## src/rtl/simon_engine.sv

```systemverilog
// Simon game engine: free-running LFSR, sequence store, playback and input-checking FSM.
// Fixed or growing-round play, per-press timeout, registered LED/status outputs.
module simon_engine #(
    parameter int          CHANNELS      = 4,
    parameter int          DEPTH         = 16,
    parameter int          TICKS_ON      = 4,
    parameter int          TICKS_GAP     = 2,
    parameter int          TIMEOUT_TICKS = 40,
    parameter logic [15:0] SEED          = 16'hACE1
) (
    input  logic                         clk,
    input  logic                         reset,
    input  logic                         tick,
    input  logic                         start,
    input  logic                         mode,
    input  logic [CHANNELS-1:0]          btn,
    output logic [CHANNELS-1:0]          led,
    output logic                         error_led,
    output logic                         win,
    output logic                         busy,
    output logic [$clog2(DEPTH+1)-1:0]   level
);

    localparam int          CW       = $clog2(CHANNELS);
    localparam int          AW       = $clog2(DEPTH);
    localparam int          LW       = $clog2(DEPTH + 1);
    localparam int          TMAX     = (TICKS_ON > TICKS_GAP) ? TICKS_ON : TICKS_GAP;
    localparam int          TW       = $clog2(TMAX + 1);
    localparam int          OW       = $clog2(TIMEOUT_TICKS + 1);
    localparam logic [15:0] SEED_EFF = (SEED == 16'h0000) ? 16'h0001 : SEED;

    typedef enum logic [2:0] {
        S_IDLE, S_LOAD, S_GAP, S_SHOW, S_INPUT, S_RELEASE, S_WIN, S_FAIL
    } state_t;

    state_t                state;
    logic [15:0]           lfsr;
    logic [CW-1:0]         seq [DEPTH];
    logic [LW-1:0]         idx;
    logic [TW-1:0]         tcnt;
    logic [OW-1:0]         tocnt;
    logic [CHANNELS-1:0]   btn_q;
    logic                  mode_q;

    logic [CW-1:0]         cur_step;
    logic [CHANNELS-1:0]   cur_led;
    logic [LW-1:0]         next_idx;
    logic                  press;

    assign cur_step = seq[idx[AW-1:0]];
    assign cur_led  = CHANNELS'(1) << cur_step;
    assign next_idx = idx + LW'(1);
    // A press is the all-zero to non-zero edge, so a button already held on entry is ignored.
    assign press    = (btn_q == '0) && (btn != '0);

    // Taps 16,14,13,11; runs every cycle so the sequence depends on when start arrives.
    always_ff @(posedge clk or negedge reset) begin
        if (!reset) begin
            lfsr <= SEED_EFF;
        end else begin
            lfsr <= {lfsr[14:0], lfsr[15] ^ lfsr[13] ^ lfsr[12] ^ lfsr[10]};
        end
    end

    // NOTE: the sequence store has no reset; LOAD always rewrites every entry before it is read.
    always_ff @(posedge clk) begin
        if (state == S_LOAD) begin
            seq[idx[AW-1:0]] <= lfsr[CW-1:0];
        end
    end

    // NOTE: led is driven from this register (btn is echoed a cycle late) so no input reaches an output combinationally.
    always_ff @(posedge clk or negedge reset) begin
        if (!reset) begin
            state     <= S_IDLE;
            idx       <= '0;
            tcnt      <= '0;
            tocnt     <= '0;
            btn_q     <= '0;
            mode_q    <= 1'b0;
            led       <= '0;
            error_led <= 1'b0;
            win       <= 1'b0;
            busy      <= 1'b0;
            level     <= '0;
        end else begin
            btn_q <= btn;
            case (state)
                S_IDLE, S_WIN, S_FAIL: begin
                    if (start) begin
                        state     <= S_LOAD;
                        mode_q    <= mode;
                        level     <= mode ? LW'(1) : LW'(DEPTH);
                        idx       <= '0;
                        tcnt      <= '0;
                        tocnt     <= '0;
                        led       <= '0;
                        error_led <= 1'b0;
                        win       <= 1'b0;
                        busy      <= 1'b1;
                    end
                end
                S_LOAD: begin
                    if (idx == LW'(DEPTH - 1)) begin
                        idx   <= '0;
                        tcnt  <= '0;
                        state <= S_GAP;
                    end else begin
                        idx <= next_idx;
                    end
                end
                S_GAP: begin
                    if (tick) begin
                        if (tcnt == TW'(TICKS_GAP - 1)) begin
                            tcnt <= '0;
                            if (idx < level) begin
                                state <= S_SHOW;
                                led   <= cur_led;
                            end else begin
                                state <= S_INPUT;
                                idx   <= '0;
                                tocnt <= '0;
                            end
                        end else begin
                            tcnt <= tcnt + TW'(1);
                        end
                    end
                end
                S_SHOW: begin
                    if (tick) begin
                        if (tcnt == TW'(TICKS_ON - 1)) begin
                            tcnt  <= '0;
                            idx   <= next_idx;
                            led   <= '0;
                            state <= S_GAP;
                        end else begin
                            tcnt <= tcnt + TW'(1);
                        end
                    end
                end
                S_INPUT: begin
                    led <= btn;
                    // A press in the same cycle as the final timeout tick still wins.
                    if (press) begin
                        if (btn == cur_led) begin
                            state <= S_RELEASE;
                            tocnt <= '0;
                        end else begin
                            state     <= S_FAIL;
                            error_led <= 1'b1;
                            busy      <= 1'b0;
                        end
                    end else if (tick) begin
                        if (tocnt == OW'(TIMEOUT_TICKS - 1)) begin
                            state     <= S_FAIL;
                            error_led <= 1'b1;
                            busy      <= 1'b0;
                        end else begin
                            tocnt <= tocnt + OW'(1);
                        end
                    end
                end
                S_RELEASE: begin
                    led <= btn;
                    if (btn == '0) begin
                        if (next_idx < level) begin
                            idx   <= next_idx;
                            state <= S_INPUT;
                        end else if (mode_q && (level < LW'(DEPTH))) begin
                            level <= level + LW'(1);
                            idx   <= '0;
                            tcnt  <= '0;
                            state <= S_GAP;
                        end else begin
                            idx   <= next_idx;
                            state <= S_WIN;
                            win   <= 1'b1;
                            busy  <= 1'b0;
                        end
                    end
                end
                default: state <= S_IDLE;
            endcase
        end
    end

endmodule

```

## config.mk

```make
export PLATFORM = asap7
export DESIGN_NAME = simon_engine
export DESIGN_NICKNAME = d
export VERILOG_FILES = /design/src/rtl/simon_engine.sv
export SDC_FILE = /design/constraint.sdc
export NUM_CORES = 1
export LEC_CHECK = 0
export ABC_AREA = 0
export BUFFER_PORTS_ARGS = -buffer_cell BUFx2_ASAP7_75t_R
export CAP_MARGIN = 10
export CORE_MARGIN = 1
export CORE_UTILIZATION = 43
export CORNER = WC
export DETAILED_ROUTE_END_ITERATION = 12
export GPL_ROUTABILITY_DRIVEN = 0
export HOLD_SLACK_MARGIN = 2.0
export PLACE_DENSITY = 0.73
export SETUP_SLACK_MARGIN = 10.0
export SYNTH_ARGS = -nofsm -noshare
export SYNTH_HDL_FRONTEND = slang
export SYNTH_SLANG_ARGS = --single-unit
```

## constraint.sdc

```tcl
# times in ps, capacitances in fF
create_clock -name clk -period 820 [get_ports clk]
set_clock_uncertainty 5 [all_clocks]
set_input_delay 41 -clock clk [delete_from_list [all_inputs] [get_ports clk]]
set_output_delay 41 -clock clk [all_outputs]
set_load 1 [all_outputs]
```

==> parameters.txt, run 1 <==
Parameter                              Value

Yosys
  Mapped Cells    530
  Dominant synthesized flop cell    DFFASRHQNx1_ASAP7_75t_R
  Largest cells by area after synthesis    DFFASRHQNx1_ASAP7_75t_R 27%, DFFHQNx1_ASAP7_75t_R 13%, NAND2x1_ASAP7_75t_R 7.6%, OA21x2_ASAP7_75t_R 6.3%, AO21x1_ASAP7_75t_R 5.5%
  Cell variety after synth    between 40 and 50
  Post-synthesis sequential element count    82
  Post-Syn Area per Cell    ~0.13 µm²
  Post-synth top cells    68 x INVx1_ASAP7_75t_R, 62 x NAND2x1_ASAP7_75t_R, 50 x DFFASRHQNx1_ASAP7_75t_R
  Most frequently used cell type in the post-synthesis netlist    INVx1_ASAP7_75t_R
  Fraction of post-synthesis cell area in the top cell type by area    a little over a quarter
  Post-Synthesis Cell Area    between 70 and 80 µm²
  Portion of the post-synthesis area used by sequential elements    39.9%
  Yosys warnings    1
  Yosys top cell by area    DFFASRHQNx1_ASAP7_75t_R
  Fraction of registers with async set or reset after synthesis    roughly three fifths

Pwr
  Power share of the clock group    15.0%
  Worst voltage drop across the vdd grid    0.00160 V
  Sequential Power Share    30.6%
  Leakage power    slightly above 800 nW
  Switching fraction of total power    about 42%
  Internal power    roughly 230 µW
  Net load switching power    between 150 and 200 µW
  Post-layout power    around 400 µW
  Pwr Density    about 5200 nW/µm²
  Gate power share    a little over half

Worst setup path
  Classification of the worst setup path    flop to flop
  Endpoint required time on the critical path    885 ps
  Type of destination of the critical path    flop
  Crit path arrival time    ~740 ps
  Worst R2R Setup Slack    150 ps
  CP Launch Type    flop
  Maximum fanout along the worst path    35

STA
  Fin crit share    81.7%
  # setup viols final    0
  Max-slew violations    0
  Pin slew with the least headroom to its limit    approximately 190 ps
  Worst max-slew margin expressed relative to the limit    about 40%
  RSZ-0062 raised after global routing    false
  Setup TNS Final    0 ps
  Crit path time final    between 600 and 700 ps
  F_max    ~1500 MHz
  Minimum hold slack    around 6.9 ps
  Final hold violation count    0

Floorplanning
  Initial Util    a little over two fifths
  Boundary pin count    21
  Floorplan die area    about 220 µm²
  Standard-cell rows    47
  Core region area    about 160 µm²
  Height of the die    approximately 15 µm
  Horiz. Die Dim    roughly 15 µm

Global route
  Pin count of the biggest net entering global routing    38
  Vias in the first global route    4594
  Grt ovf    0
  Global-route wire length before repair    ~2100 µm
  All-layer global routing usage    7.32%

Hold path
  Type of the most critical hold path    input port to asynchronous set/reset pin

Cells and area
  Area of all placed cells without fillers    between 70 and 80 µm²
  Area Growth Syn to Fin    9.41%
  Share of layout cells above drive strength 1    29.8%
  Count of nets after finishing    between 600 and 700
  Util after Layout    47.8%
  Ant diodes    0

Clocking
  Maximum clock path buffer count    2
  TritonCTS clock tree    built
  Count of cells resized by post-cts repair    0
  Sink count of the clock tree    between 80 and 90
  Number of hold buffers added after cts    20
  H-tree levels    3
  Post-CTS setup repair buffer count    0
  Clock-pin slew of the registers on the worst-case setup and hold paths    roughly 45 ps
  TritonCTS buffer count    9
  Cell at the root of the clock tree    BUFx4_ASAP7_75t_R
  Clock insertion delay at the later pin of the skew report    99 ps

Routing
  Wire length per cell after detailed routing    between 1.5 and 2 µm
  Post-detailed-route count of antenna-violating nets    0
  Drt pass-1 iters    4
  Drt first-iter violations    between 100 and 150
  Vias    around 5000
  Post-detailed-route DRC marker count    0
  Final wirelength    1310 µm
  Vias/cell    7.14

Place
  Input/output buffers    20
  Detailed placer's ending HPWL    964 µm
  Post-detailed-placement cell area    about 74 µm²

Outcome
  Outcome    complete, no violations

Run
  Maxcap violations    0
power groups by stage:
| stage | sequential (mW) | combinational (mW) | clock (mW) |
|---|---|---|---|
| 4_1_cts | 0.124 | 0.219 | 0.0621 |
| 3_3_place_gp | 0.126 | 0.214 | 0 |
| 5_1_grt | 0.125 | 0.231 | 0.0651 |
| 6_report | 0.124 | 0.221 | 0.0609 |
| 3_5_place_dp | 0.127 | 0.216 | 0 |
| 2_1_floorplan | 0.118 | 0.212 | 0 |
layout make-up:
cell class	count	area [µm²]
well taps	94	2.74
clock inverters	6	0.904
fillers	838	84.8
flip-flops and latches	82	28.3
multi-input cells	340	35.5
tie cells	50	2.19
inverters	73	3.38
clock buffers	10	1.12
repair buffers	47	3.46
layout by cell type (no fill, tap or decap), types with 2 or more instances in the layout:
cell type                Yosys  layout
TIEHIx1_ASAP7_75t_R          1      50
AND2x2_ASAP7_75t_R          21      21
XOR2x2_ASAP7_75t_R           2       2
AO211x2_ASAP7_75t_R          3       3
AOI211x1_ASAP7_75t_R         4       4
OR4x1_ASAP7_75t_R            8       8
AO221x1_ASAP7_75t_R          8       8
OR5x1_ASAP7_75t_R            3       3
BUFx3_ASAP7_75t_R            2       2
AND3x1_ASAP7_75t_R          25      25
NAND2x1_ASAP7_75t_R         62      62
AOI21x1_ASAP7_75t_R          7       7
INVx1_ASAP7_75t_R           68      68
AND5x1_ASAP7_75t_R           2       2
NOR3x1_ASAP7_75t_R           4       4
OR2x2_ASAP7_75t_R            4       4
OA33x2_ASAP7_75t_R           4       4
AND4x1_ASAP7_75t_R           5       5
INVx6_ASAP7_75t_R            0       5
AO32x1_ASAP7_75t_R           5       5
XNOR2x2_ASAP7_75t_R          3       3
OA211x2_ASAP7_75t_R         26      26
BUFx4_ASAP7_75t_R            1       9
DFFHQNx1_ASAP7_75t_R        32      32
OR3x1_ASAP7_75t_R           13      13
OA21x2_ASAP7_75t_R          44      44
AO21x1_ASAP7_75t_R          45      45
AO22x1_ASAP7_75t_R           5       5
AO31x2_ASAP7_75t_R           2       2
OAI21x1_ASAP7_75t_R         11      11
NOR2x1_ASAP7_75t_R          13      13
DFFASRHQNx1_ASAP7_75t_R     50      50
OR5x2_ASAP7_75t_R            2       2
BUFx2_ASAP7_75t_R           18      45
INVx2_ASAP7_75t_R            3       3
AOI22x1_ASAP7_75t_R          4       4
sequential cells by signal, indices dropped and copies added, names as in the netlist:
register	cells
state	3
level	5
btn_q	4
busy	1
idx	5
seq	32
lfsr	16
error_led	1
tocnt	6
mode_q	1
tcnt	3
win	1
led	4
cells by family (layout without fill, tap and decap cells):
group           count (synthesis)  count (layout)  synth area share, %
buf+inv                       107             136                 9.97
xor+xnor                        5               5                 1.13
flops                          82              82                 39.9
other cells                     1              50               0.0617
simple gates                  164             164                 21.4
compound gates                171             171                 27.6
worst paths after layout:
path / from / to / cells after the start
hold / removal: reset / state[0]$_DFFE_PN0P_ / 4
setup reg to reg: idx[0]$_DFFE_PN0P_ / tocnt[1]$_DFFE_PN0P_ / 9
min in group clk: mode / level[0]$_DFFE_PN0P_ / 3
max in group asynchronous: reset / lfsr[11]$_DFF_PN1_ / 4
setup / recovery: idx[0]$_DFFE_PN0P_ / tocnt[1]$_DFFE_PN0P_ / 9
hold reg to reg: lfsr[7]$_DFF_PN1_ / lfsr[8]$_DFF_PN0_ / 1
through the flow:
stage	instances	worst slack [ps]
4_1_cts	702	156
6_report	702	150
5_1_grt	702	130
2_1_floorplan	579	211
3_5_place_dp	666	157
3_3_place_gp	666	165
worst max-delay path, stage by stage (launching register included):
cell and delay (ps):
DFFASRHQNx1_ASAP7_75t_R 148, BUFx3_ASAP7_75t_R 107, NAND2x1_ASAP7_75t_R 25, OA211x2_ASAP7_75t_R 58, OA33x2_ASAP7_75t_R 68, AND2x2_ASAP7_75t_R 47
AND3x1_ASAP7_75t_R 37, AOI211x1_ASAP7_75t_R 33, AO21x1_ASAP7_75t_R 57, AO221x1_ASAP7_75t_R 52
layer usage:
layer  global-route usage (%)  vias up  wire [µm]
M7                          0        -          0
M6                          0        0          0
M5                       1.96        0         31
M4                       1.76       39         91
M3                       15.4      244        684
M2                       16.4     2798        500
M1                          -     1928          -
Note: power is estimated with default switching activity, not from simulation.
==> inputs of run 2 (changes only) <==
==> constraint.sdc (replaced) <==
# times in ps, capacitances in fF
create_clock -name clk -period 630 [get_ports clk]
set_clock_uncertainty 5 [all_clocks]
set_input_delay 31.5 -clock clk [delete_from_list [all_inputs] [get_ports clk]]
set_output_delay 31.5 -clock clk [all_outputs]
set_load 1 [all_outputs]
==> parameters.txt, run 2 (same netlist as run 1, synthesis figures left out) <==
Parameter                              Value

STA
  # setup viols final    0 (unchanged)
  Worst max-slew margin expressed relative to the limit    46.1% (+5.8 points)
  Final hold violation count    0 (unchanged)
  Crit path time final    614 ps (-55.5 ps)
  Fin crit share    97.5% (+16 points)
  Pin slew with the least headroom to its limit    173 ps (-18.5 ps)
  Max-slew violations    0 (unchanged)
  F_max    1630 MHz (+9.0%)
  RSZ-0062 raised after global routing    false
  Setup TNS Final    0 ps (unchanged)

Place
  Detailed placer's ending HPWL    1010 µm (+5.0%)
  Post-detailed-placement cell area    75.2 µm² (+1.5%)
  Input/output buffers    20 (unchanged)
  Number of cells after detailed placement    680 (+2.1%)

Cells and area
  Area of all placed cells without fillers    79.7 µm² (+2.7%)
  Most frequent cells in the layout    68 x INVx1_ASAP7_75t_R, 62 x NAND2x1_ASAP7_75t_R, 62 x BUFx2_ASAP7_75t_R
  Count of nets after finishing    629 (+2.8%)
  Leading cell type in the layout, fill and taps excluded    INVx1_ASAP7_75t_R
  Area Growth Syn to Fin    12.4%
  Max FFs per register    32 (unchanged)
  Ant diodes    0 (unchanged)
  Share of layout cells above drive strength 1    31.7% (+1.9 points)
  Post-Layout Cell Count    719 (+2.4%)
  Number of filler cells placed in the layout    832 (-0.72%)

Clocking
  Maximum clock path buffer count    2 (unchanged)
  TritonCTS clock tree    built
  Clock insertion delay at the later pin of the skew report    97 ps (-3 ps)
  TritonCTS buffer count    9 (unchanged)
  H-tree levels    3 (unchanged)
  Clock-pin slew of the registers on the worst-case setup and hold paths    42 ps (-3 ps)
  Sink count of the clock tree    82 (unchanged)
  Cell at the root of the clock tree    BUFx4_ASAP7_75t_R

Floorplanning
  Height of the die    14.8 µm (unchanged)
  Boundary pin count    21 (unchanged)
  Initial Util    43.7% (unchanged)
  Core region area    162 µm² (unchanged)
  Standard-cell rows    47 (unchanged)
  Floorplan die area    220 µm² (unchanged)
  Horiz. Die Dim    14.8 µm (unchanged)

Pwr
  Leakage power    850 nW (+5.4%)
  Post-layout power    564 µW (+39%)
  Worst voltage drop across the vdd grid    0.00215 V (+34%)
  Pwr Density    7080 nW/µm² (+36%)

Hold path
  Endpoint with the worst hold slack    win$_DFFE_PN0P_
  Hold path depth    4
  Type of the most critical hold path    input port to flop
  Hold Crit Start    start

Routing
  Vias/cell    7.09 (-0.57%)
  Vias    5101 (+1.8%)
  Wire length per cell after detailed routing    1.91 µm (+2.6%)
  Post-detailed-route count of antenna-violating nets    0 (unchanged)
  Drt pass-1 iters    4 (unchanged)
  Final wirelength    1370 µm (+5.1%)
  Drt first-iter violations    212 (+58%)
  Post-detailed-route DRC marker count    0 (unchanged)

Run
  Maxcap violations    0 (unchanged)

Global route
  Vias in the first global route    4794 (+4.4%)
  Global-route wire length before repair    2250 µm (+5.3%)
  Pin count of the biggest net entering global routing    39 (+2.6%)
  All-layer global routing usage    7.71% (+0.39 points)
  Grt ovf    0 (unchanged)

Worst setup path
  Classification of the worst setup path    flop to flop
  Maximum fanout along the worst path    7 (-80%)
  Reg2reg end    tcnt[1]$_DFFE_PN0P_
  Type of destination of the critical path    flop
  Worst Reg-to-Reg Cells    8 (-1)
  Reg2Reg Launch Point    idx[0]$_DFFE_PN0P_
  Worst R2R Setup Slack    16 ps (-135 ps)
  Crit path arrival time    702 ps (-33 ps)
  Endpoint required time on the critical path    717 ps (-168 ps)
  CP Launch Type    flop

Outcome
  Outcome    complete, no violations
==> run 2: cell count changes in the layout (fill, tap and decap cells not counted) <==
| cell | change |
|---|---|
| BUFx5_ASAP7_75t_R | +1 |
| INVx6_ASAP7_75t_R | -3 |
| BUFx2_ASAP7_75t_R | +17 |
| BUFx3_ASAP7_75t_R | -2 |
| BUFx10_ASAP7_75t_R | +2 |
| BUFx24_ASAP7_75t_R | +2 |
==> run 2: final cells by class <==
| type | instances | area [µm²] | share of cell area (%) |
|---|---|---|---|
| Multi-Input combinational cell | 340 | 35.5 | 44.6 |
| Sequential cell | 82 | 28.3 | 35.5 |
| Timing Repair Buffer | 64 | 4.84 | 6.07 |
| Inverter | 73 | 3.38 | 4.24 |
| Tap cell | 94 | 2.74 | 3.44 |
| Clock buffer | 13 | 2.20 | 2.76 |
| Tie cell | 50 | 2.19 | 2.74 |
| Clock inverter | 3 | 0.554 | 0.695 |
==> run 2: where the power goes <==
| part | leakage [nW] | internal (mW) | switching, mW |
|---|---|---|---|
| Sequential | 186 | 0.136 | 0.0210 |
| Clock | 49.3 | 0.0583 | 0.0469 |
| Combinational | 614 | 0.143 | 0.158 |
| Total | 850 | 0.337 | 0.226 |
==> run 2: worst max-delay path by stage <==
| stage | startpoint | to | slack, ps | depth (start not counted) |
|---|---|---|---|---|
| 6_report | idx[0]$_DFFE_PN0P_ | tcnt[1]$_DFFE_PN0P_ | 16 | 8 |
| 5_1_grt | idx[0]$_DFFE_PN0P_ | tcnt[1]$_DFFE_PN0P_ | 10 | 8 |
| 4_1_cts | idx[0]$_DFFE_PN0P_ | tocnt[4]$_DFFE_PN0P_ | 16 | 9 |
| 3_5_place_dp | idx[0]$_DFFE_PN0P_ | tocnt[4]$_DFFE_PN0P_ | 20 | 9 |
| 3_3_place_gp | idx[0]$_DFFE_PN0P_ | tocnt[1]$_DFFE_PN0P_ | 31 | 9 |
| 2_1_floorplan | level[1]$_DFFE_PN0P_ | level[0]$_DFFE_PN0P_ | 21 | 11 |
==> run 2: critical path, cell delays in order (launching register included) <==
cell	delay, ps
DFFASRHQNx1_ASAP7_75t_R	130
BUFx2_ASAP7_75t_R	51
OR2x2_ASAP7_75t_R	43
OA21x2_ASAP7_75t_R	38
OA211x2_ASAP7_75t_R	56
OR5x2_ASAP7_75t_R	103
AND2x2_ASAP7_75t_R	44
OR5x1_ASAP7_75t_R	78
OA211x2_ASAP7_75t_R	64
==> run 2: through the flow <==
stage               util (%)  setup slack, ps  hold slack [ps]
CTS                     48.9             16.0             5.03
detailed placement      46.3             19.7             42.9
global route            49.1             10.5             7.11
finish                  49.1             15.8             7.59
global placement        46.3             31.0             41.8
floorplan                  -             21.1            -16.3
==> run 2: per-layer routing <==
metal  track usage (%)  part of all wire, %  wire [µm]  vias to the layer above
M6                   0                    0          0                        0
M7                   0                    0          0                        -
M3                16.7                   54        741                      262
M1                   -                    -          -                     1962
M4                1.60                  7.2         99                       34
M5                1.94                  2.2         30                        0
M2                16.9                   37        502                     2843
==> run 2: timing repair <==
item / in CTS / in global routing
resized for setup: 0 / 2
setup endpoints to repair: 0 / 6
hold buffers: 20 / 0
endpoints found under the hold margin: 38 / 0
setup buffers: 0 / 3
==> inputs of run 3 (changes only) <==
--- a/config.mk
+++ b/config.mk
@@ -15,6 +15,7 @@
 export GPL_ROUTABILITY_DRIVEN = 0
 export HOLD_SLACK_MARGIN = 2.0
 export PLACE_DENSITY = 0.73
+export RECOVER_POWER = 50
 export SETUP_SLACK_MARGIN = 10.0
 export SYNTH_ARGS = -nofsm -noshare
 export SYNTH_HDL_FRONTEND = slang
==> parameters.txt, run 3 (same netlist as run 1, synthesis figures left out) <==
Parameter                              Value

Global route
  All-layer global routing usage    7.71% (unchanged)
  Grt ovf    0 (unchanged)
  Global-route wire length before repair    2250 µm (unchanged)
  Pin count of the biggest net entering global routing    39 (unchanged)
  Vias in the first global route    4794 (unchanged)

Worst setup path
  CP Depth    8 (unchanged)
  Worst setup path start    idx[0]$_DFFE_PN0P_
  Worst R2R Setup Slack    16 ps (about the same)
  Cell with the largest stage delay on the worst path    DFFASRHQNx1_ASAP7_75t_R
  Type of destination of the critical path    flop
  Combined buffer and inverter count along the critical path    1 (unchanged)
  Reg2reg end    tcnt[1]$_DFFE_PN0P_
  Cell mode on critical path    OA211x2_ASAP7_75t_R
  Classification of the worst setup path    flop to flop
  Kind of cell adding the most delay to the critical path    simple AND/OR/NAND/NOR gates
  Destination of the critical timing path    tcnt[1]$_DFFE_PN0P_
  CP Launch Type    flop
  Maximum fanout along the worst path    7 (unchanged)
  Critical path, cell by cell    BUFx2 -> OR2x2 -> OA21x2 -> OA211x2 -> OR5x2 -> AND2x2 -> OR5x1 -> OA211x2
  Endpoint required time on the critical path    717 ps (about the same)
  Worst stage delay on the critical path    130 ps (about the same)
  Crit path arrival time    702 ps (about the same)
  Reg2Reg Launch Point    idx[0]$_DFFE_PN0P_
  Worst Reg-to-Reg Cells    8 (unchanged)

STA
  Worst max-slew margin expressed relative to the limit    33.4% (-13 points)
  Crit path time final    614 ps (-0.0477 ps)
  Fin crit share    97.5% (about the same)
  Final hold violation count    0 (unchanged)
  # setup viols final    0 (unchanged)
  RSZ-0062 raised after global routing    false
  Pin slew with the least headroom to its limit    213 ps (+40.7 ps)
  F_max    1630 MHz (about the same)
  Setup TNS Final    0 ps (unchanged)
  Max-slew violations    0 (unchanged)

Floorplanning
  Floorplan die area    220 µm² (unchanged)
  Boundary pin count    21 (unchanged)
  Height of the die    14.8 µm (unchanged)
  Initial Util    43.7% (unchanged)
  Core region area    162 µm² (unchanged)
  Horiz. Die Dim    14.8 µm (unchanged)
  Standard-cell rows    47 (unchanged)

Hold path
  Hold Crit Start    start
  Type of the most critical hold path    input port to flop

Routing
  Vias    5110 (+0.18%)
  Drt pass-1 iters    4 (unchanged)
  Wire length on M4    101 µm (+2.0%)
  Post-detailed-route DRC marker count    0 (unchanged)
  Drt first-iter violations    207 (-2.4%)
  Post-detailed-route count of antenna-violating nets    0 (unchanged)
  M3 Routed Length    740 µm (-0.13%)
  Vias/cell    7.11 (+0.18%)
  Final wirelength    1370 µm (about the same)
  Total routed wire length on the M2 layer    501 µm (-0.20%)
  Wire length per cell after detailed routing    1.91 µm (about the same)

Clocking
  Clock insertion delay at the later pin of the skew report    97 ps (about the same)
  H-tree levels    3 (unchanged)
  TritonCTS clock tree    built
  Sink count of the clock tree    82 (unchanged)
  TritonCTS buffer count    9 (unchanged)
  Cell at the root of the clock tree    BUFx4_ASAP7_75t_R
  Maximum clock path buffer count    2 (unchanged)
  Clock-pin slew of the registers on the worst-case setup and hold paths    42 ps (about the same)

Cells and area
  Area Growth Syn to Fin    12.3% (about the same)
  Count of nets after finishing    629 (unchanged)
  Max FFs per register    32 (unchanged)
  Most frequent cells in the layout    68 x INVx1_ASAP7_75t_R, 63 x BUFx2_ASAP7_75t_R, 62 x NAND2x1_ASAP7_75t_R
  Leading cell type in the layout, fill and taps excluded    INVx1_ASAP7_75t_R
  Storage cell area    28.3 µm² (unchanged)
  Number of filler cells placed in the layout    834 (+0.24%)
  Share of layout cells above drive strength 1    31.7% (unchanged)
  Ant diodes    0 (unchanged)
  Post-Layout Cell Count    719 (unchanged)
  Area taken by multi-input logic gates    35.5 µm² (unchanged)

Outcome
  Outcome    complete, no violations

Place
  Input/output buffers    20 (unchanged)
  Detailed placer's ending HPWL    1010 µm (unchanged)
  Number of cells after detailed placement    680 (unchanged)

Pwr
  Pwr Density    7080 nW/µm² (about the same)
  Leakage power    848 nW (-0.14%)
  Worst voltage drop across the vdd grid    0.00214 V (-0.47%)

Run
  Maxcap violations    0 (unchanged)
run 3: cell count changes in the layout (fill, tap and decap cells not counted):
cell               previous run  this run
BUFx2_ASAP7_75t_R            62        63
BUFx5_ASAP7_75t_R             1         0
run 3: where the power goes:
part / leakage [nW] / total [mW] / internal [mW] / switching (mW)
Combinational: 613 / 0.302 / 0.143 / 0.158
Sequential: 186 / 0.157 / 0.136 / 0.0210
Clock: 49.3 / 0.105 / 0.0583 / 0.0469
run 3: area by class of cell:
class                           count  share of cell area [%]
Inverter                           73                    4.25
Tap cell                           94                    3.44
Multi-Input combinational cell    340                    44.6
Timing Repair Buffer               64                    6.02
Sequential cell                    82                    35.5
Clock buffer                       13                    2.76
Clock inverter                      3                   0.695
Tie cell                           50                    2.74
run 3: repair_timing:
item | in CTS | in global routing
hold endpoints to repair | 38 | 0
hold buffers | 20 | 0
endpoints found under the setup margin | 0 | 6
setup buffers | 0 | 3
resized for setup | 0 | 2
run 3: worst reg2reg max path, stage by stage, from the launching register on:
cell and delay [ps]:
DFFASRHQNx1_ASAP7_75t_R 130, BUFx2_ASAP7_75t_R 51, OR2x2_ASAP7_75t_R 43, OA21x2_ASAP7_75t_R 39, OA211x2_ASAP7_75t_R 56, OR5x2_ASAP7_75t_R 103
AND2x2_ASAP7_75t_R 45, OR5x1_ASAP7_75t_R 78, OA211x2_ASAP7_75t_R 64
run 3: stage by stage:
stage	area (µm²)	worst slack, ps	power (mW)	hold WS, ps	util, %
global route	79.7	10.5	0.585	7.11	49.1
finish	79.7	15.8	0.564	7.70	49.1
floorplan	73.1	21.1	0.429	-16.3	-
global placement	75.2	31.0	0.451	41.8	46.3
detailed placement	75.2	19.7	0.456	42.9	46.3
CTS	79.4	16.0	0.561	5.03	48.9
run 3: worst min-delay path by stage:
stage,end,cells past startpoint
after global routing,level[4]$_DFFE_PN0P_,5
after CTS,win$_DFFE_PN0P_,4
after global placement,btn_q[2]$_DFF_PN0_,1
final,win$_DFFE_PN0P_,4
after floorplan,lfsr[0]$_DFF_PN1_,0
after detailed placement,btn_q[2]$_DFF_PN0_,1
run 3: metal layers:
layer	part of all wire [%]	global-route usage [%]
M2	36	16.9
M3	54	16.7
M4	7.4	1.60
M5	2.2	1.94
M6	0	0
M7	0	0
